<file path="src/rtl/debounce_multi.sv">
// rtl/debounce_multi.sv - multi-channel button synchroniser, debouncer, press/release/long-press/repeat pulses
module debounce_multi #(
   parameter int NUM_BUTTONS       = 4,
   parameter int DEBOUNCE_CYCLES   = 20_000,
   parameter int LONG_PRESS_CYCLES = 5_000_000,
   parameter int REPEAT_CYCLES     = 1_000_000,
   parameter int ACTIVE_LOW        = 1
) (
   input  logic                   clk,
   input  logic                   rst_n,
   input  logic [NUM_BUTTONS-1:0] button_in,
   output logic [NUM_BUTTONS-1:0] button_state,
   output logic [NUM_BUTTONS-1:0] pressed_pulse,
   output logic [NUM_BUTTONS-1:0] released_pulse,
   output logic [NUM_BUTTONS-1:0] long_press_pulse,
   output logic [NUM_BUTTONS-1:0] repeat_pulse
);

   // Raw level of a released button, used as the synchroniser reset value
   localparam logic REL_LVL = (ACTIVE_LOW != 0);

   localparam int DEB_W  = (DEBOUNCE_CYCLES > 1) ? $clog2(DEBOUNCE_CYCLES) : 1;
   localparam int LONG_W = (LONG_PRESS_CYCLES > 1) ? $clog2(LONG_PRESS_CYCLES) : 1;
   localparam int REP_W  = (REPEAT_CYCLES > 1) ? $clog2(REPEAT_CYCLES) : 1;
   localparam int HOLD_W = (LONG_W > REP_W) ? LONG_W : REP_W;

   localparam logic [DEB_W-1:0]  DEB_TERM  = DEB_W'(DEBOUNCE_CYCLES - 1);
   localparam logic [HOLD_W-1:0] LONG_TERM = HOLD_W'(LONG_PRESS_CYCLES - 1);
   localparam logic [HOLD_W-1:0] REP_TERM  = (REPEAT_CYCLES > 0) ? HOLD_W'(REPEAT_CYCLES - 1) : '0;
   localparam logic              REP_EN    = (REPEAT_CYCLES > 0);

   logic [NUM_BUTTONS-1:0] sync_0;
   logic [NUM_BUTTONS-1:0] sync_1;

   // Two-flop synchroniser for every raw button line
   always_ff @(posedge clk or negedge rst_n) begin
      if (!rst_n) begin
         sync_0 <= {NUM_BUTTONS{REL_LVL}};
         sync_1 <= {NUM_BUTTONS{REL_LVL}};
      end else begin
         sync_0 <= button_in;
         sync_1 <= sync_0;
      end
   end

   genvar i;
   for (i = 0; i < NUM_BUTTONS; i++) begin : g_ch
      typedef enum logic [1:0] {ST_IDLE, ST_HOLD, ST_LONG, ST_REPEAT} state_t;

      state_t            state;
      state_t            state_nxt;
      logic [DEB_W-1:0]  deb_cnt;
      logic [HOLD_W-1:0] hold_cnt;
      logic [HOLD_W-1:0] hold_cnt_nxt;
      logic              level;
      logic              stable;
      logic              stable_d;
      logic              press_q;
      logic              rel_q;
      logic              long_fire;
      logic              rep_fire;
      logic              long_q;
      logic              rep_q;

      // Polarity-normalised synchronised level: 1 means pressed
      assign level = (ACTIVE_LOW != 0) ? ~sync_1[i] : sync_1[i];

      // Debounce filter: accept a new level only after an unbroken run of disagreeing cycles
      always_ff @(posedge clk or negedge rst_n) begin
         if (!rst_n) begin
            deb_cnt <= '0;
            stable  <= 1'b0;
         end else if (level == stable) begin
            deb_cnt <= '0;
         end else if (deb_cnt == DEB_TERM) begin
            stable  <= level;
            deb_cnt <= '0;
         end else begin
            deb_cnt <= deb_cnt + DEB_W'(1);
         end
      end

      // Edge detection on the debounced level gives registered press/release pulses
      always_ff @(posedge clk or negedge rst_n) begin
         if (!rst_n) begin
            stable_d <= 1'b0;
            press_q  <= 1'b0;
            rel_q    <= 1'b0;
         end else begin
            stable_d <= stable;
            press_q  <= stable & ~stable_d;
            rel_q    <= ~stable & stable_d;
         end
      end

      // Hold FSM state, hold counter and registered long/repeat pulses
      always_ff @(posedge clk or negedge rst_n) begin
         if (!rst_n) begin
            state    <= ST_IDLE;
            hold_cnt <= '0;
            long_q   <= 1'b0;
            rep_q    <= 1'b0;
         end else begin
            state    <= state_nxt;
            hold_cnt <= hold_cnt_nxt;
            long_q   <= long_fire;
            rep_q    <= rep_fire;
         end
      end

      // Hold FSM next state: release always returns to IDLE and clears the counter
      always_comb begin
         state_nxt    = state;
         hold_cnt_nxt = hold_cnt;
         if (!stable) begin
            state_nxt    = ST_IDLE;
            hold_cnt_nxt = '0;
         end else begin
            case (state)
               ST_IDLE: begin
                  state_nxt    = ST_HOLD;
                  hold_cnt_nxt = '0;
               end
               ST_HOLD: begin
                  if (hold_cnt == LONG_TERM) begin
                     state_nxt    = ST_LONG;
                     hold_cnt_nxt = '0;
                  end else begin
                     hold_cnt_nxt = hold_cnt + HOLD_W'(1);
                  end
               end
               ST_LONG, ST_REPEAT: begin
                  if (!REP_EN) begin
                     hold_cnt_nxt = '0;
                  end else if (hold_cnt == REP_TERM) begin
                     state_nxt    = ST_REPEAT;
                     hold_cnt_nxt = '0;
                  end else begin
                     hold_cnt_nxt = hold_cnt + HOLD_W'(1);
                  end
               end
               default: begin
                  state_nxt    = ST_IDLE;
                  hold_cnt_nxt = '0;
               end
            endcase
         end
      end

      // Hold FSM outputs: terminal counts while still pressed fire the long/repeat pulses
      always_comb begin
         long_fire = 1'b0;
         rep_fire  = 1'b0;
         if (stable) begin
            if (state == ST_HOLD && hold_cnt == LONG_TERM) begin
               long_fire = 1'b1;
            end
            if (REP_EN && (state == ST_LONG || state == ST_REPEAT) && hold_cnt == REP_TERM) begin
               rep_fire = 1'b1;
            end
         end
      end

      assign button_state[i]     = stable;
      assign pressed_pulse[i]    = press_q;
      assign released_pulse[i]   = rel_q;
      assign long_press_pulse[i] = long_q;
      assign repeat_pulse[i]     = rep_q;
   end

endmodule

</file>
<file path="config.mk">
export PLATFORM = ihp-sg13g2
export DESIGN_NAME = debounce_multi
export DESIGN_NICKNAME = d
export VERILOG_FILES = /design/src/rtl/debounce_multi.sv
export SDC_FILE = /design/constraint.sdc
export NUM_CORES = 1
export LEC_CHECK = 0
export BUFFER_PORTS_ARGS = -buffer_cell sg13g2_buf_2
export CAP_MARGIN = 20
export CORE_MARGIN = 20
export CORE_UTILIZATION = 55
export CTS_CLUSTER_DIAMETER = 150
export DETAILED_ROUTE_END_ITERATION = 8
export HOLD_SLACK_MARGIN = 0.02
export PLACE_DENSITY = 0.75
export SLEW_MARGIN = 20
export SYNTH_ARGS = -nofsm -noshare
export SYNTH_HDL_FRONTEND = slang
export SYNTH_SLANG_ARGS = --single-unit
</file>
<file path="constraint.sdc">
create_clock -name clk -period 2.41 [get_ports clk]
set_input_delay 0.482 -clock clk [delete_from_list [all_inputs] [get_ports clk]]
set_output_delay 0.482 -clock clk [all_outputs]
set_load 0.02 [all_outputs]
</file>
# Word level (Yosys, flattened, before mapping)
# Index checks and enable logic that the tools add are counted.
dict set report word_totals {
  ff_bits 192
  in_bits 6
  elab_cells 190
}
dict set report op_classes {
  n_addsub 8
  n_eq_ne 36
  mux 56
  n_bitwise 24
  reduce_logical 28
}
# operator n
set op_table {}
lappend op_table {{23-bit 2-to-1 mux} 12}
lappend op_table {{23-bit case mux with 3 select lines} 4}
lappend op_table {{15-bit 2-to-1 mux} 8}
lappend op_table {{23-bit by 1-bit adder with 23-bit output (second input constant)} 4}
lappend op_table {{23-bit by 20-bit equality test with 1-bit output (second input constant)} 4}
lappend op_table {{23-bit equality test (second input constant)} 4}
lappend op_table {{15-bit by 1-bit adder with 15-bit output (second input constant)} 4}
lappend op_table {{15-bit equality test (second input constant)} 4}
lappend op_table {{2-bit 2-to-1 mux} 12}
lappend op_table {{3-bit != test (second input constant)} 8}
lappend op_table {{2-bit case mux with 3 select lines} 4}
lappend op_table {{2-bit equality test (second input constant)} 8}
lappend op_table {{1-bit 2-to-1 mux} 16}
lappend op_table {{1-bit inverter} 16}
lappend op_table {{2-bit AND reduction} 8}
lappend op_table {{1-bit bitwise AND} 8}
lappend op_table {{2-bit by 1-bit equality test with 1-bit output (second input constant)} 4}
lappend op_table {{1-bit logical AND} 8}
lappend op_table {{2-bit logical NOT} 4}
lappend op_table {{2-bit OR reduction} 4}
lappend op_table {{1-bit equality test} 4}
lappend op_table {{1-bit logical OR} 4}

# Longest topological paths before layout
# Gate-level depths: netlist of run 1.
dict set report logic_depth {
  word_depth 5
  mapped_depth 8
  depth_no_buf 5
}

# Worst setup path after synthesis of run 1
# Ideal clock, no wire load.
dict set report synth_timing {
  kind {reg-to-reg}
  from {register g_ch[0].hold_cnt[0]}
  to {register g_ch[0].hold_cnt[19]}
  setup_ns 0.120
  arrival_time_ns 1.100
  required_time_ns 2.290
  path_slack_ns 1.190
  stages_incl_launch_ff 7
  cell_sequence {dfrbpq_1 buf_8 nand4_1 nor4_2 nand4_1 xor2_1 nor2_2}
}
dict set report synth_via {
  elab_chain_cells 4
  word_cells_on_any_way 7
}
# element line_no
set synth_lines {}
lappend synth_lines {{start: declaration} 53} ;# logic [HOLD_W-1:0] hold_cnt;
lappend synth_lines {{start signal: assignment} 105} ;# hold_cnt <= hold_cnt_nxt;
lappend synth_lines {{23-bit by 1-bit adder with 23-bit output, or another cell as far along} {129, 139}}
lappend synth_lines {{23-bit 2-to-1 mux (on tied branches)} {135, 125}}
lappend synth_lines {{23-bit case mux with 3 select lines *} 119} ;# case (state)
lappend synth_lines {{23-bit 2-to-1 mux *} 115} ;# if (!stable) begin
lappend synth_lines {{via g_ch[0].hold_cnt_nxt[19]} 54} ;# logic [HOLD_W-1:0] hold_cnt_nxt;
# The timed path passes the listed nets; every way through them passes the cells marked *.
# A chain may end at the register's enable or synchronous reset.

# Final worst setup path of run 1
dict set report layout_timing {
  from {register g_ch[2].hold_cnt[0]}
  to {register g_ch[2].hold_cnt[22]}
}
dict set report layout_via {
  elab_chain_cells 4
  word_cells_on_any_way 7
}
# element line_no
set layout_lines {}
lappend layout_lines {{start: declaration} 53}
lappend layout_lines {{start signal: assignment} 105}
lappend layout_lines {{23-bit by 1-bit adder with 23-bit output, or another cell as far along} {129, 139}}
lappend layout_lines {{23-bit 2-to-1 mux (on tied branches)} {135, 125}}
lappend layout_lines {{23-bit case mux with 3 select lines *} 119}
lappend layout_lines {{23-bit 2-to-1 mux *} 115}
lappend layout_lines {{via g_ch[2].hold_cnt_nxt[22]} 54}
# Marks and branches as above.

==> flow_metrics.env, run 1 <==
export IMPL_reg_top3="g_ch.hold_cnt (92), g_ch.deb_cnt (60), g_ch.state (8)"
export IMPL_fin_tns_setup_ns=0
export IMPL_tritoncts="built"
export IMPL_drv_fanout=1
export IMPL_clock_path_buffers=3
export IMPL_start_util=0.5608
export IMPL_clk_latency_ns=0.37
export IMPL_grt_overflow=0
export IMPL_synth_seq_cells=192
export IMPL_synth_area_mm2=0.01644
export IMPL_grt_max_degree=17
export IMPL_gp_congestion=0.4698
export IMPL_design_die_area_mm2=0.04531
export IMPL_ios=26
export IMPL_p_comb_frac=0.011
export IMPL_ys_flop_type="dfrbpq_1"
export IMPL_stdcell_count=963
export IMPL_fin_nets=971
export IMPL_num_rows=45
export IMPL_cap_violations=0
export IMPL_syn_to_final_growth_pct=9.416
export IMPL_leakage_nw=808.9
export IMPL_netSwitchingPower_w=0.0009877
export IMPL_stdcell_area_mm2=0.01798
export IMPL_cp_cell_sequence="nand4_1 > nor4_2 > nand4_1 > xor2_1 > nor2_1"
export IMPL_final_hold_violation_count=0
export IMPL_largest_register="g_ch.hold_cnt"
export IMPL_largest_reg_flops=92
export IMPL_max_slew_margin=0.8109
export IMPL_core_area_mm2=0.02931
export IMPL_max_freq_mhz=630.0
export IMPL_num_tap_cells=0
export IMPL_cts_sinks=192
export IMPL_grtUsageTotal=0.06308
export IMPL_dp_hpwl_um=15090
export IMPL_drc=0
export IMPL_setup_viol=0
export IMPL_antenna_found_initial=0
export IMPL_syn_nets=916
export IMPL_critPathMaxStageDelay_ns=0.44
export IMPL_clkTransAtPathRegs_ns=0.03
export IMPL_cp_data_arrival_time_ns=1.84
export IMPL_period_share=0.6586
export IMPL_period_minus_slack_ns=1.587
export IMPL_yosysWarnings=1
export IMPL_clkPwrFrac=0.395
export IMPL_critPathRequiredTime_ns=2.66
export IMPL_syn_avg_cell_area_um2=18.06
export IMPL_crit_slowest_cell="nor4_2"
export IMPL_numCtsBuffers=49
export IMPL_cts_repair_resized=0
export IMPL_totalWireLength_um=20850
export IMPL_htree_levels=5
export IMPL_die_x_um=212.9
export IMPL_antenna_cells=0
export IMPL_fp_dieH_um=212.9
export IMPL_synth_cell_types=32
export IMPL_synth_seq_area_share=0.5723
export IMPL_layout_commonest_cell="dfrbpq_1"
export IMPL_seq_power_share=0.594
export IMPL_start_kind="register"
export IMPL_failed_checks="max-fanout violations"
export IMPL_cpMostUsedCell="nand4_1"
export IMPL_intPower_w=0.006324
export IMPL_fin_worst_skew_ns=0.005922
export IMPL_clockRootBuffer="buf_8"
export IMPL_cp_max_fo=8
export IMPL_drtAntennaViolNets=0
export IMPL_grt_pass1_vias=5985
export IMPL_layout_common_cells="dfrbpq_1 (192), nor2_1 (169), xor2_1 (89), nand2_1 (65), xnor2_1 (54)"
export IMPL_grt_pass1_wl_um=34730
export IMPL_rsz0062_at_grt="false"
export IMPL_crit_type="reg -> reg"
export IMPL_tightestPinTransition_ns=0.4742
export IMPL_placed_cells=914
export IMPL_min_path_type="reg -> reg"
export IMPL_drt_wirelength_per_cell_um=21.65
export IMPL_outcome="finished with violations"
export IMPL_crit_path_end_kind="register"
export IMPL_drive_above_1_share=0.09242
export IMPL_drt_iter0_drc=268
export IMPL_fillerInstances=1439
export IMPL_power_density_mw_per_mm2=406.6
export IMPL_whs_ns=0.1907
export IMPL_synthCells=910
export IMPL_power_share_switching=0.1351
export IMPL_numPortBuffers=25
export IMPL_first_pass_iters=4
export IMPL_drv_slew=0
export IMPL_peakVddDrop_mv=7.093
export IMPL_holdBufCountCts=0
export IMPL_vias=5894
export IMPL_via_per_inst=6.120
export IMPL_cts_setup_buffers=0
export IMPL_placed_area_mm2=0.01648
synth_stat cells, types with 2 or more instances:
| library cell | count | area share |
|---|---|---|
| nor3_1 | 25 | 0.014 |
| nand3b_1 | 3 | 0.0023 |
| buf_1 | 56 | 0.025 |
| or2_1 | 9 | 0.0050 |
| dfrbpq_1 | 192 | 0.57 |
| a21oi_1 | 15 | 0.0083 |
| nor2_1 | 169 | 0.075 |
| and3_1 | 7 | 0.0054 |
| nand2_1 | 65 | 0.029 |
| nor2_2 | 7 | 0.0046 |
| nand4_1 | 41 | 0.027 |
| xor2_1 | 89 | 0.079 |
| or4_1 | 3 | 0.0026 |
| a22oi_1 | 4 | 0.0026 |
| or3_1 | 3 | 0.0023 |
| o21ai_1 | 6 | 0.0033 |
| a221oi_1 | 2 | 0.0018 |
| and4_1 | 11 | 0.0097 |
| nand3_1 | 48 | 0.026 |
| nand2b_1 | 9 | 0.0050 |
| nor4_2 | 3 | 0.0040 |
| and2_1 | 14 | 0.0077 |
| xnor2_1 | 54 | 0.048 |
| mux2_1 | 4 | 0.0044 |
| inv_1 | 27 | 0.0089 |
| nor4_1 | 19 | 0.013 |
| buf_2 | 8 | 0.0044 |
| nor2b_1 | 13 | 0.0072 |
worst max-delay path, delay by kind of cell, from the launching register on:
family / cells / cell delay [ns]
xor gates and xnor gates: 1 / 0.13
and+or+nand+nor: 4 / 1.12
DFF: 1 / 0.22
per-layer routing:
layer / vias to the layer above / global-route usage / wire [um]
Metal2: 2593 / 0.1598 / 11820
Metal1: 3239 / - / -
Metal4: 0 / 0.0004932 / 297
Metal3: 62 / 0.09894 / 8734
Metal5: - / 0 / 0
area by class of cell:
cell class                      instances  area, um^2  area share
Clock buffer                           49        1504     0.08364
Inverter                               27       147.0    0.008172
Multi-Input combinational cell        625        6367      0.3540
Sequential cell                       192        9406      0.5230
Timing Repair Buffer                   70       560.7     0.03117
cells by family (layout without fill, tap and decap cells):
| logic type | count (synthesis) | after routing | share of synthesized area |
|---|---|---|---|
| multiplexers | 4 | 4 | 0.004416 |
| AO/OA/AOI/OAI | 28 | 28 | 0.01677 |
| AND/OR/NAND/NOR | 450 | 450 | 0.2399 |
| buffers and inverters | 93 | 146 | 0.04040 |
| flip-flops | 192 | 192 | 0.5723 |
| XOR/XNOR | 143 | 143 | 0.1263 |
power groups by stage:
stage                     registers, W  clock network [W]  logic [W]
after global routing           0.00435            0.00305  0.0000880
after detailed placement       0.00438                  0  0.0000795
after global placement         0.00438                  0  0.0000784
final                          0.00435            0.00289  0.0000782
after floorplan                0.00438                  0  0.0000223
after CTS                      0.00435            0.00293  0.0000801
final timing paths:
kind / cells after the start / slack, ns / startpoint / end
max in group asynchronous: 4 / 1.37 / rst_n / g_ch[0].hold_cnt[7]
hold / removal: 0 / 0.19 / sync_0[2] / sync_1[2]
hold reg to reg: 0 / 0.19 / sync_0[2] / sync_1[2]
setup / recovery: 5 / 0.82 / g_ch[2].hold_cnt[0] / g_ch[2].hold_cnt[22]
min in group asynchronous: 1 / 0.32 / rst_n / g_ch[3].deb_cnt[9]
setup reg to reg: 5 / 0.82 / g_ch[2].hold_cnt[0] / g_ch[2].hold_cnt[22]
metrics by stage:
step / total power [W] / setup WS, ns / utilization
3_5_place_dp: 0.004462 / 0.8400 / 0.5622
2_1_floorplan: 0.004405 / 1.190 / -
5_1_grt: 0.007487 / 0.6672 / 0.6136
4_1_cts: 0.007352 / 0.8211 / 0.6136
3_3_place_gp: 0.004461 / 0.8636 / 0.5622
6_report: 0.007312 / 0.8227 / 0.6136
Note: power is estimated with default switching activity, not from simulation.
==> inputs of run 2 (changes only) <==
- clock period: 2.41 -> 1.7 ns (I/O delays scaled with it)
==> flow_metrics.env, run 2 (synthesis gave the netlist of run 1 again) <==
export IMPL_largest_reg_flops=92
export IMPL_drive_above_1_share=0.09333
export IMPL_gp_congestion=0.4699
export IMPL_cp_data_arrival_time_ns=1.77
export IMPL_totalWireLength_um=21790
export IMPL_start_util=0.5608
export IMPL_clock_path_buffers=3
export IMPL_final_hold_violation_count=0
export IMPL_setup_slack_ns=0.1715
export IMPL_min_path_type="in -> reg"
export IMPL_critPathRequiredTime_ns=1.95
export IMPL_cap_violations=0
export IMPL_whs_ns=0.07355
export IMPL_outcome="finished with violations"
export IMPL_largest_register="g_ch.hold_cnt"
export IMPL_period_minus_slack_ns=1.529
export IMPL_first_pass_iters=4
export IMPL_total_power_w=0.01039
export IMPL_design_die_area_mm2=0.04531
export IMPL_via_per_inst=6.095
export IMPL_core_area_mm2=0.02931
export IMPL_crit_slowest_cell="a22oi_1"
export IMPL_drtAntennaViolNets=0
export IMPL_crit_type="reg -> reg"
export IMPL_place_ws_ns=0.1894
export IMPL_htree_levels=5
export IMPL_antenna_cells=0
export IMPL_clockRootBuffer="buf_8"
export IMPL_num_rows=45
export IMPL_grt_overflow=0
export IMPL_placed_area_mm2=0.01659
export IMPL_grt_max_degree=17
export IMPL_drt_iter0_drc=280
export IMPL_start_kind="register"
export IMPL_grt_pass1_vias=6208
export IMPL_drv_fanout=1
export IMPL_antenna_found_initial=0
export IMPL_ios=26
export IMPL_num_tap_cells=0
export IMPL_wl_metal3_um=8763
export IMPL_clkTransAtPathRegs_ns=0.03
export IMPL_drt_wirelength_per_cell_um=22.35
export IMPL_critPathMaxStageDelay_ns=0.38
export IMPL_top_layer="Metal4"
export IMPL_fin_nets=983
export IMPL_layout_commonest_cell="dfrbpq_1"
export IMPL_reg_top3="g_ch.hold_cnt (92), g_ch.deb_cnt (60), g_ch.state (8)"
export IMPL_fillerInstances=1425
export IMPL_drc=0
export IMPL_grt_pass1_wl_um=36910
export IMPL_crit_path_end_kind="register"
export IMPL_layout_common_cells="dfrbpq_1 (192), nor2_1 (169), xor2_1 (89), nand2_1 (65), xnor2_1 (54)"
export IMPL_stdcell_area_mm2=0.01812
export IMPL_setup_viol=0
export IMPL_cts_setup_buffers=0
export IMPL_fin_tns_setup_ns=0
export IMPL_period_share=0.8991
export IMPL_cts_sinks=192
export IMPL_cts_repair_resized=0
export IMPL_grtUsageTotal=0.06711
export IMPL_leakage_nw=805.9
export IMPL_numPortBuffers=25
export IMPL_fp_dieH_um=212.9
export IMPL_die_x_um=212.9
export IMPL_wl_metal2_um=12760
export IMPL_tritoncts="built"
export IMPL_vias=5943
export IMPL_dr_wl_metal4_um=270
export IMPL_max_freq_mhz=654.2
export IMPL_cp_cell_sequence="nand4_1 > nor2_2 > nand4_1 > a22oi_1 > nor2_2"
export IMPL_rsz0062_at_grt="false"
export IMPL_max_slew_margin=0.8566
export IMPL_power_density_mw_per_mm2=573.2
export IMPL_numCtsBuffers=49
export IMPL_drv_slew=0
export IMPL_syn_to_final_growth_pct=10.27
export IMPL_clk_latency_ns=0.38
export IMPL_dp_hpwl_um=15520
export IMPL_tightestPinTransition_ns=0.3596
export IMPL_cp_max_fo=6
export IMPL_holdBufCountCts=0
export IMPL_fin_worst_skew_ns=0.01828
export IMPL_failed_checks="max-fanout violations"
export IMPL_peakVddDrop_mv=6.257
## run 2: worst paths after layout
check	from	endpoint	slack, ns	cells after the start
worst max-delay path	g_ch[0].hold_cnt[0]	g_ch[0].hold_cnt[19]	0.17	5
worst min-delay path	button_in[0]	sync_0[0]	0.07	2
worst max register to register	g_ch[0].hold_cnt[0]	g_ch[0].hold_cnt[19]	0.17	5
worst min register to register	sync_0[0]	sync_1[0]	0.19	0
max in group asynchronous	rst_n	g_ch[1].deb_cnt[8]	0.89	4
min in group asynchronous	rst_n	g_ch[3].deb_cnt[1]	0.22	1
## run 2: per-stage QoR
stage / std cells / util
6_report: 975 / 0.6183
3_5_place_dp: 924 / 0.5659
4_1_cts: 973 / 0.6172
5_1_grt: 975 / 0.6183
2_1_floorplan: 910 / -
3_3_place_gp: 924 / 0.5659
## run 2: cell type report
class	instances	area (um^2)	area share
Inverter	27	147.0	0.008109
Clock buffer	49	1504	0.08299
Sequential cell	192	9406	0.5190
Timing Repair Buffer	82	700.4	0.03864
Multi-Input combinational cell	625	6367	0.3513
## run 2: layer usage
layer | vias up | track usage
Metal5 | - | 0
Metal4 | 0 | 0.0001973
Metal3 | 61 | 0.1005
Metal2 | 2597 | 0.1765
Metal1 | 3285 | -
## run 2: power by group
part	internal, W	switching (W)
registers	0.00614	0.0000177
clock network	0.00279	0.00132
logic	0.0000384	0.0000816
## run 2: worst max-delay path: cells and delay by family, from the launching register on
kind | cells | cell delay [ns]
AND/OR/NAND/NOR | 4 | 0.79
AO/OA/AOI/OAI | 1 | 0.38
flip-flops | 1 | 0.23
==> inputs of run 3 (changes only) <==
--- a/config.mk
+++ b/config.mk
@@ -9,9 +9,8 @@
 export CAP_MARGIN = 20
 export CORE_MARGIN = 20
-export CORE_UTILIZATION = 55
+export CORE_UTILIZATION = 35
 export CTS_CLUSTER_DIAMETER = 150
 export DETAILED_ROUTE_END_ITERATION = 8
 export HOLD_SLACK_MARGIN = 0.02
-export PLACE_DENSITY = 0.75
 export SLEW_MARGIN = 20
 export SYNTH_ARGS = -nofsm -noshare
==> constraint.sdc (replaced) <==
create_clock -name clk -period 1.7 [get_ports clk]
set_input_delay 0.085 -clock clk [delete_from_list [all_inputs] [get_ports clk]]
set_output_delay 0.085 -clock clk [all_outputs]
set_load 0.02 [all_outputs]
==> flow_metrics.env, run 3 (synthesis gave the netlist of run 1 again) <==
export IMPL_tightestPinTransition_ns=0.4035
export IMPL_clk_latency_ns=0.38
export IMPL_whs_ns=0.03777
export IMPL_power_share_switching=0.1381
export IMPL_antenna_found_initial=0
export IMPL_via_per_inst=6.103
export IMPL_tritoncts="built"
export IMPL_largest_register="g_ch.hold_cnt"
export IMPL_syn_to_final_growth_pct=10.48
export IMPL_core_area_mm2=0.04582
export IMPL_fin_tns_setup_ns=0
export IMPL_startpoint="g_ch[0].hold_cnt[0]"
export IMPL_total_power_w=0.01041
export IMPL_intPower_w=0.008974
export IMPL_first_pass_iters=4
export IMPL_final_hold_violation_count=0
export IMPL_clkTransAtPathRegs_ns=0.03
export IMPL_peakVddDrop_mv=7.483
export IMPL_cts_setup_buffers=0
export IMPL_seq_power_share=0.591
export IMPL_cp_max_fo=6
export IMPL_min_path_type="in -> async"
export IMPL_drv_fanout=1
export IMPL_drt_wirelength_per_cell_um=22.23
export IMPL_failed_checks="max-fanout violations"
export IMPL_drc=0
export IMPL_clkPwrFrac=0.397
export IMPL_power_density_mw_per_mm2=573.5
export IMPL_period_share=0.8583
export IMPL_numCtsBuffers=49
export IMPL_fillerInstances=2764
export IMPL_critPathRequiredTime_ns=1.95
export IMPL_rsz0062_at_grt="false"
export IMPL_wl_metal3_um=9364
export IMPL_crit_type="reg -> reg"
export IMPL_grt_pass1_vias=6345
export IMPL_grt_pass1_wl_um=37110
export IMPL_max_slew_margin=0.8391
export IMPL_die_x_um=256.7
export IMPL_drtAntennaViolNets=0
export IMPL_gp_congestion=0.4557
export IMPL_cts_sinks=192
export IMPL_r2r_start="g_ch[0].hold_cnt[0]"
export IMPL_start_kind="register"
export IMPL_drt_iter0_drc=254
export IMPL_num_rows=56
export IMPL_place_ws_ns=0.2298
export IMPL_outcome="finished with violations"
export IMPL_grt_max_degree=17
export IMPL_wl_metal2_um=12230
export IMPL_htree_levels=5
export IMPL_largest_reg_flops=92
export IMPL_ios=26
export IMPL_layout_commonest_cell="dfrbpq_1"
export IMPL_crit_path_end_kind="register"
export IMPL_cts_repair_resized=0
export IMPL_cap_violations=0
export IMPL_netSwitchingPower_w=0.001439
export IMPL_p_comb_frac=0.012
export IMPL_fin_worst_skew_ns=0.01958
export IMPL_grt_overflow=0
export IMPL_clock_path_buffers=3
export IMPL_numPortBuffers=25
export IMPL_fin_nets=986
export IMPL_final_core_util=0.3963
export IMPL_design_die_area_mm2=0.06590
export IMPL_setup_slack_ns=0.2409
export IMPL_start_util=0.3587
export IMPL_period_minus_slack_ns=1.459
export IMPL_drive_above_1_share=0.09611
export IMPL_vias=5969
export IMPL_num_tap_cells=0
export IMPL_layout_common_cells="dfrbpq_1 (192), nor2_1 (169), xor2_1 (89), nand2_1 (65), xnor2_1 (54)"
export IMPL_fp_dieH_um=256.7
export IMPL_holdBufCountCts=4
export IMPL_reg_top3="g_ch.hold_cnt (92), g_ch.deb_cnt (60), g_ch.state (8)"
export IMPL_max_freq_mhz=685.4
export IMPL_dr_wl_metal4_um=145
export IMPL_clockRootBuffer="buf_8"
export IMPL_grtUsageTotal=0.04556
export IMPL_totalWireLength_um=21740
export IMPL_dp_hpwl_um=15660
export IMPL_r2r_slack_ns=0.24
export IMPL_leakage_nw=1825
export IMPL_drv_slew=0
export IMPL_antenna_cells=0
export IMPL_setup_viol=0
export IMPL_cp_data_arrival_time_ns=1.71
run 3: cell count changes in the layout (fill, tap and decap cells not counted), sizes merged:
cell	change
buf	+1
dlygate4sd3	+2
run 3: cell type report:
| cell class | count | area, um^2 | share of cell area |
|---|---|---|---|
| flip-flops and latches | 192 | 9406 | 0.5180 |
| multi-input cells | 625 | 6367 | 0.3506 |
| clock buffers | 49 | 1504 | 0.08283 |
| repair buffers | 85 | 734.8 | 0.04047 |
| inverters | 27 | 147.0 | 0.008094 |
run 3: critical path, stage by stage (launching register included):
cell,delay [ns]
dfrbpq_1,0.24
nand4_1,0.27
nor2_2,0.16
nand4_1,0.23
a22oi_1,0.35
nor2_2,0.09
run 3: power by group through the flow:
stage / clock network, W / logic, W / registers [W]
after floorplan: 0 / 0.0000316 / 0.00621
after global placement: 0 / 0.000120 / 0.00621
after detailed placement: 0 / 0.000122 / 0.00621
after CTS: 0.00421 / 0.000129 / 0.00616
after global routing: 0.00439 / 0.000140 / 0.00616
final: 0.00413 / 0.000124 / 0.00616
run 3: through the flow:
step / std cells / instance area [um^2]
after floorplan: 910 / 16440
after global placement: 925 / 16590
after detailed placement: 925 / 16590
after CTS: 978 / 18160
after global routing: 978 / 18160
final: 978 / 18160
run 3: final timing paths:
kind | end | cells after the start
worst max register to register | g_ch[0].hold_cnt[9] | 5
min in group clk | sync_0[0] | 3
worst min-delay path | g_ch[0].deb_cnt[6] | 2
worst min register to register | sync_1[2] | 0
worst max-delay path | g_ch[0].hold_cnt[9] | 5
max in group asynchronous | g_ch[2].hold_cnt[3] | 4
run 3: metal layers:
metal / vias up / track usage / share of wire
Metal5: - / 0 / 0
Metal3: 35 / 0.07360 / 0.43
Metal4: 0 / 0.0002648 / 0.0067
Metal2: 2665 / 0.1124 / 0.56
Metal1: 3269 / - / -
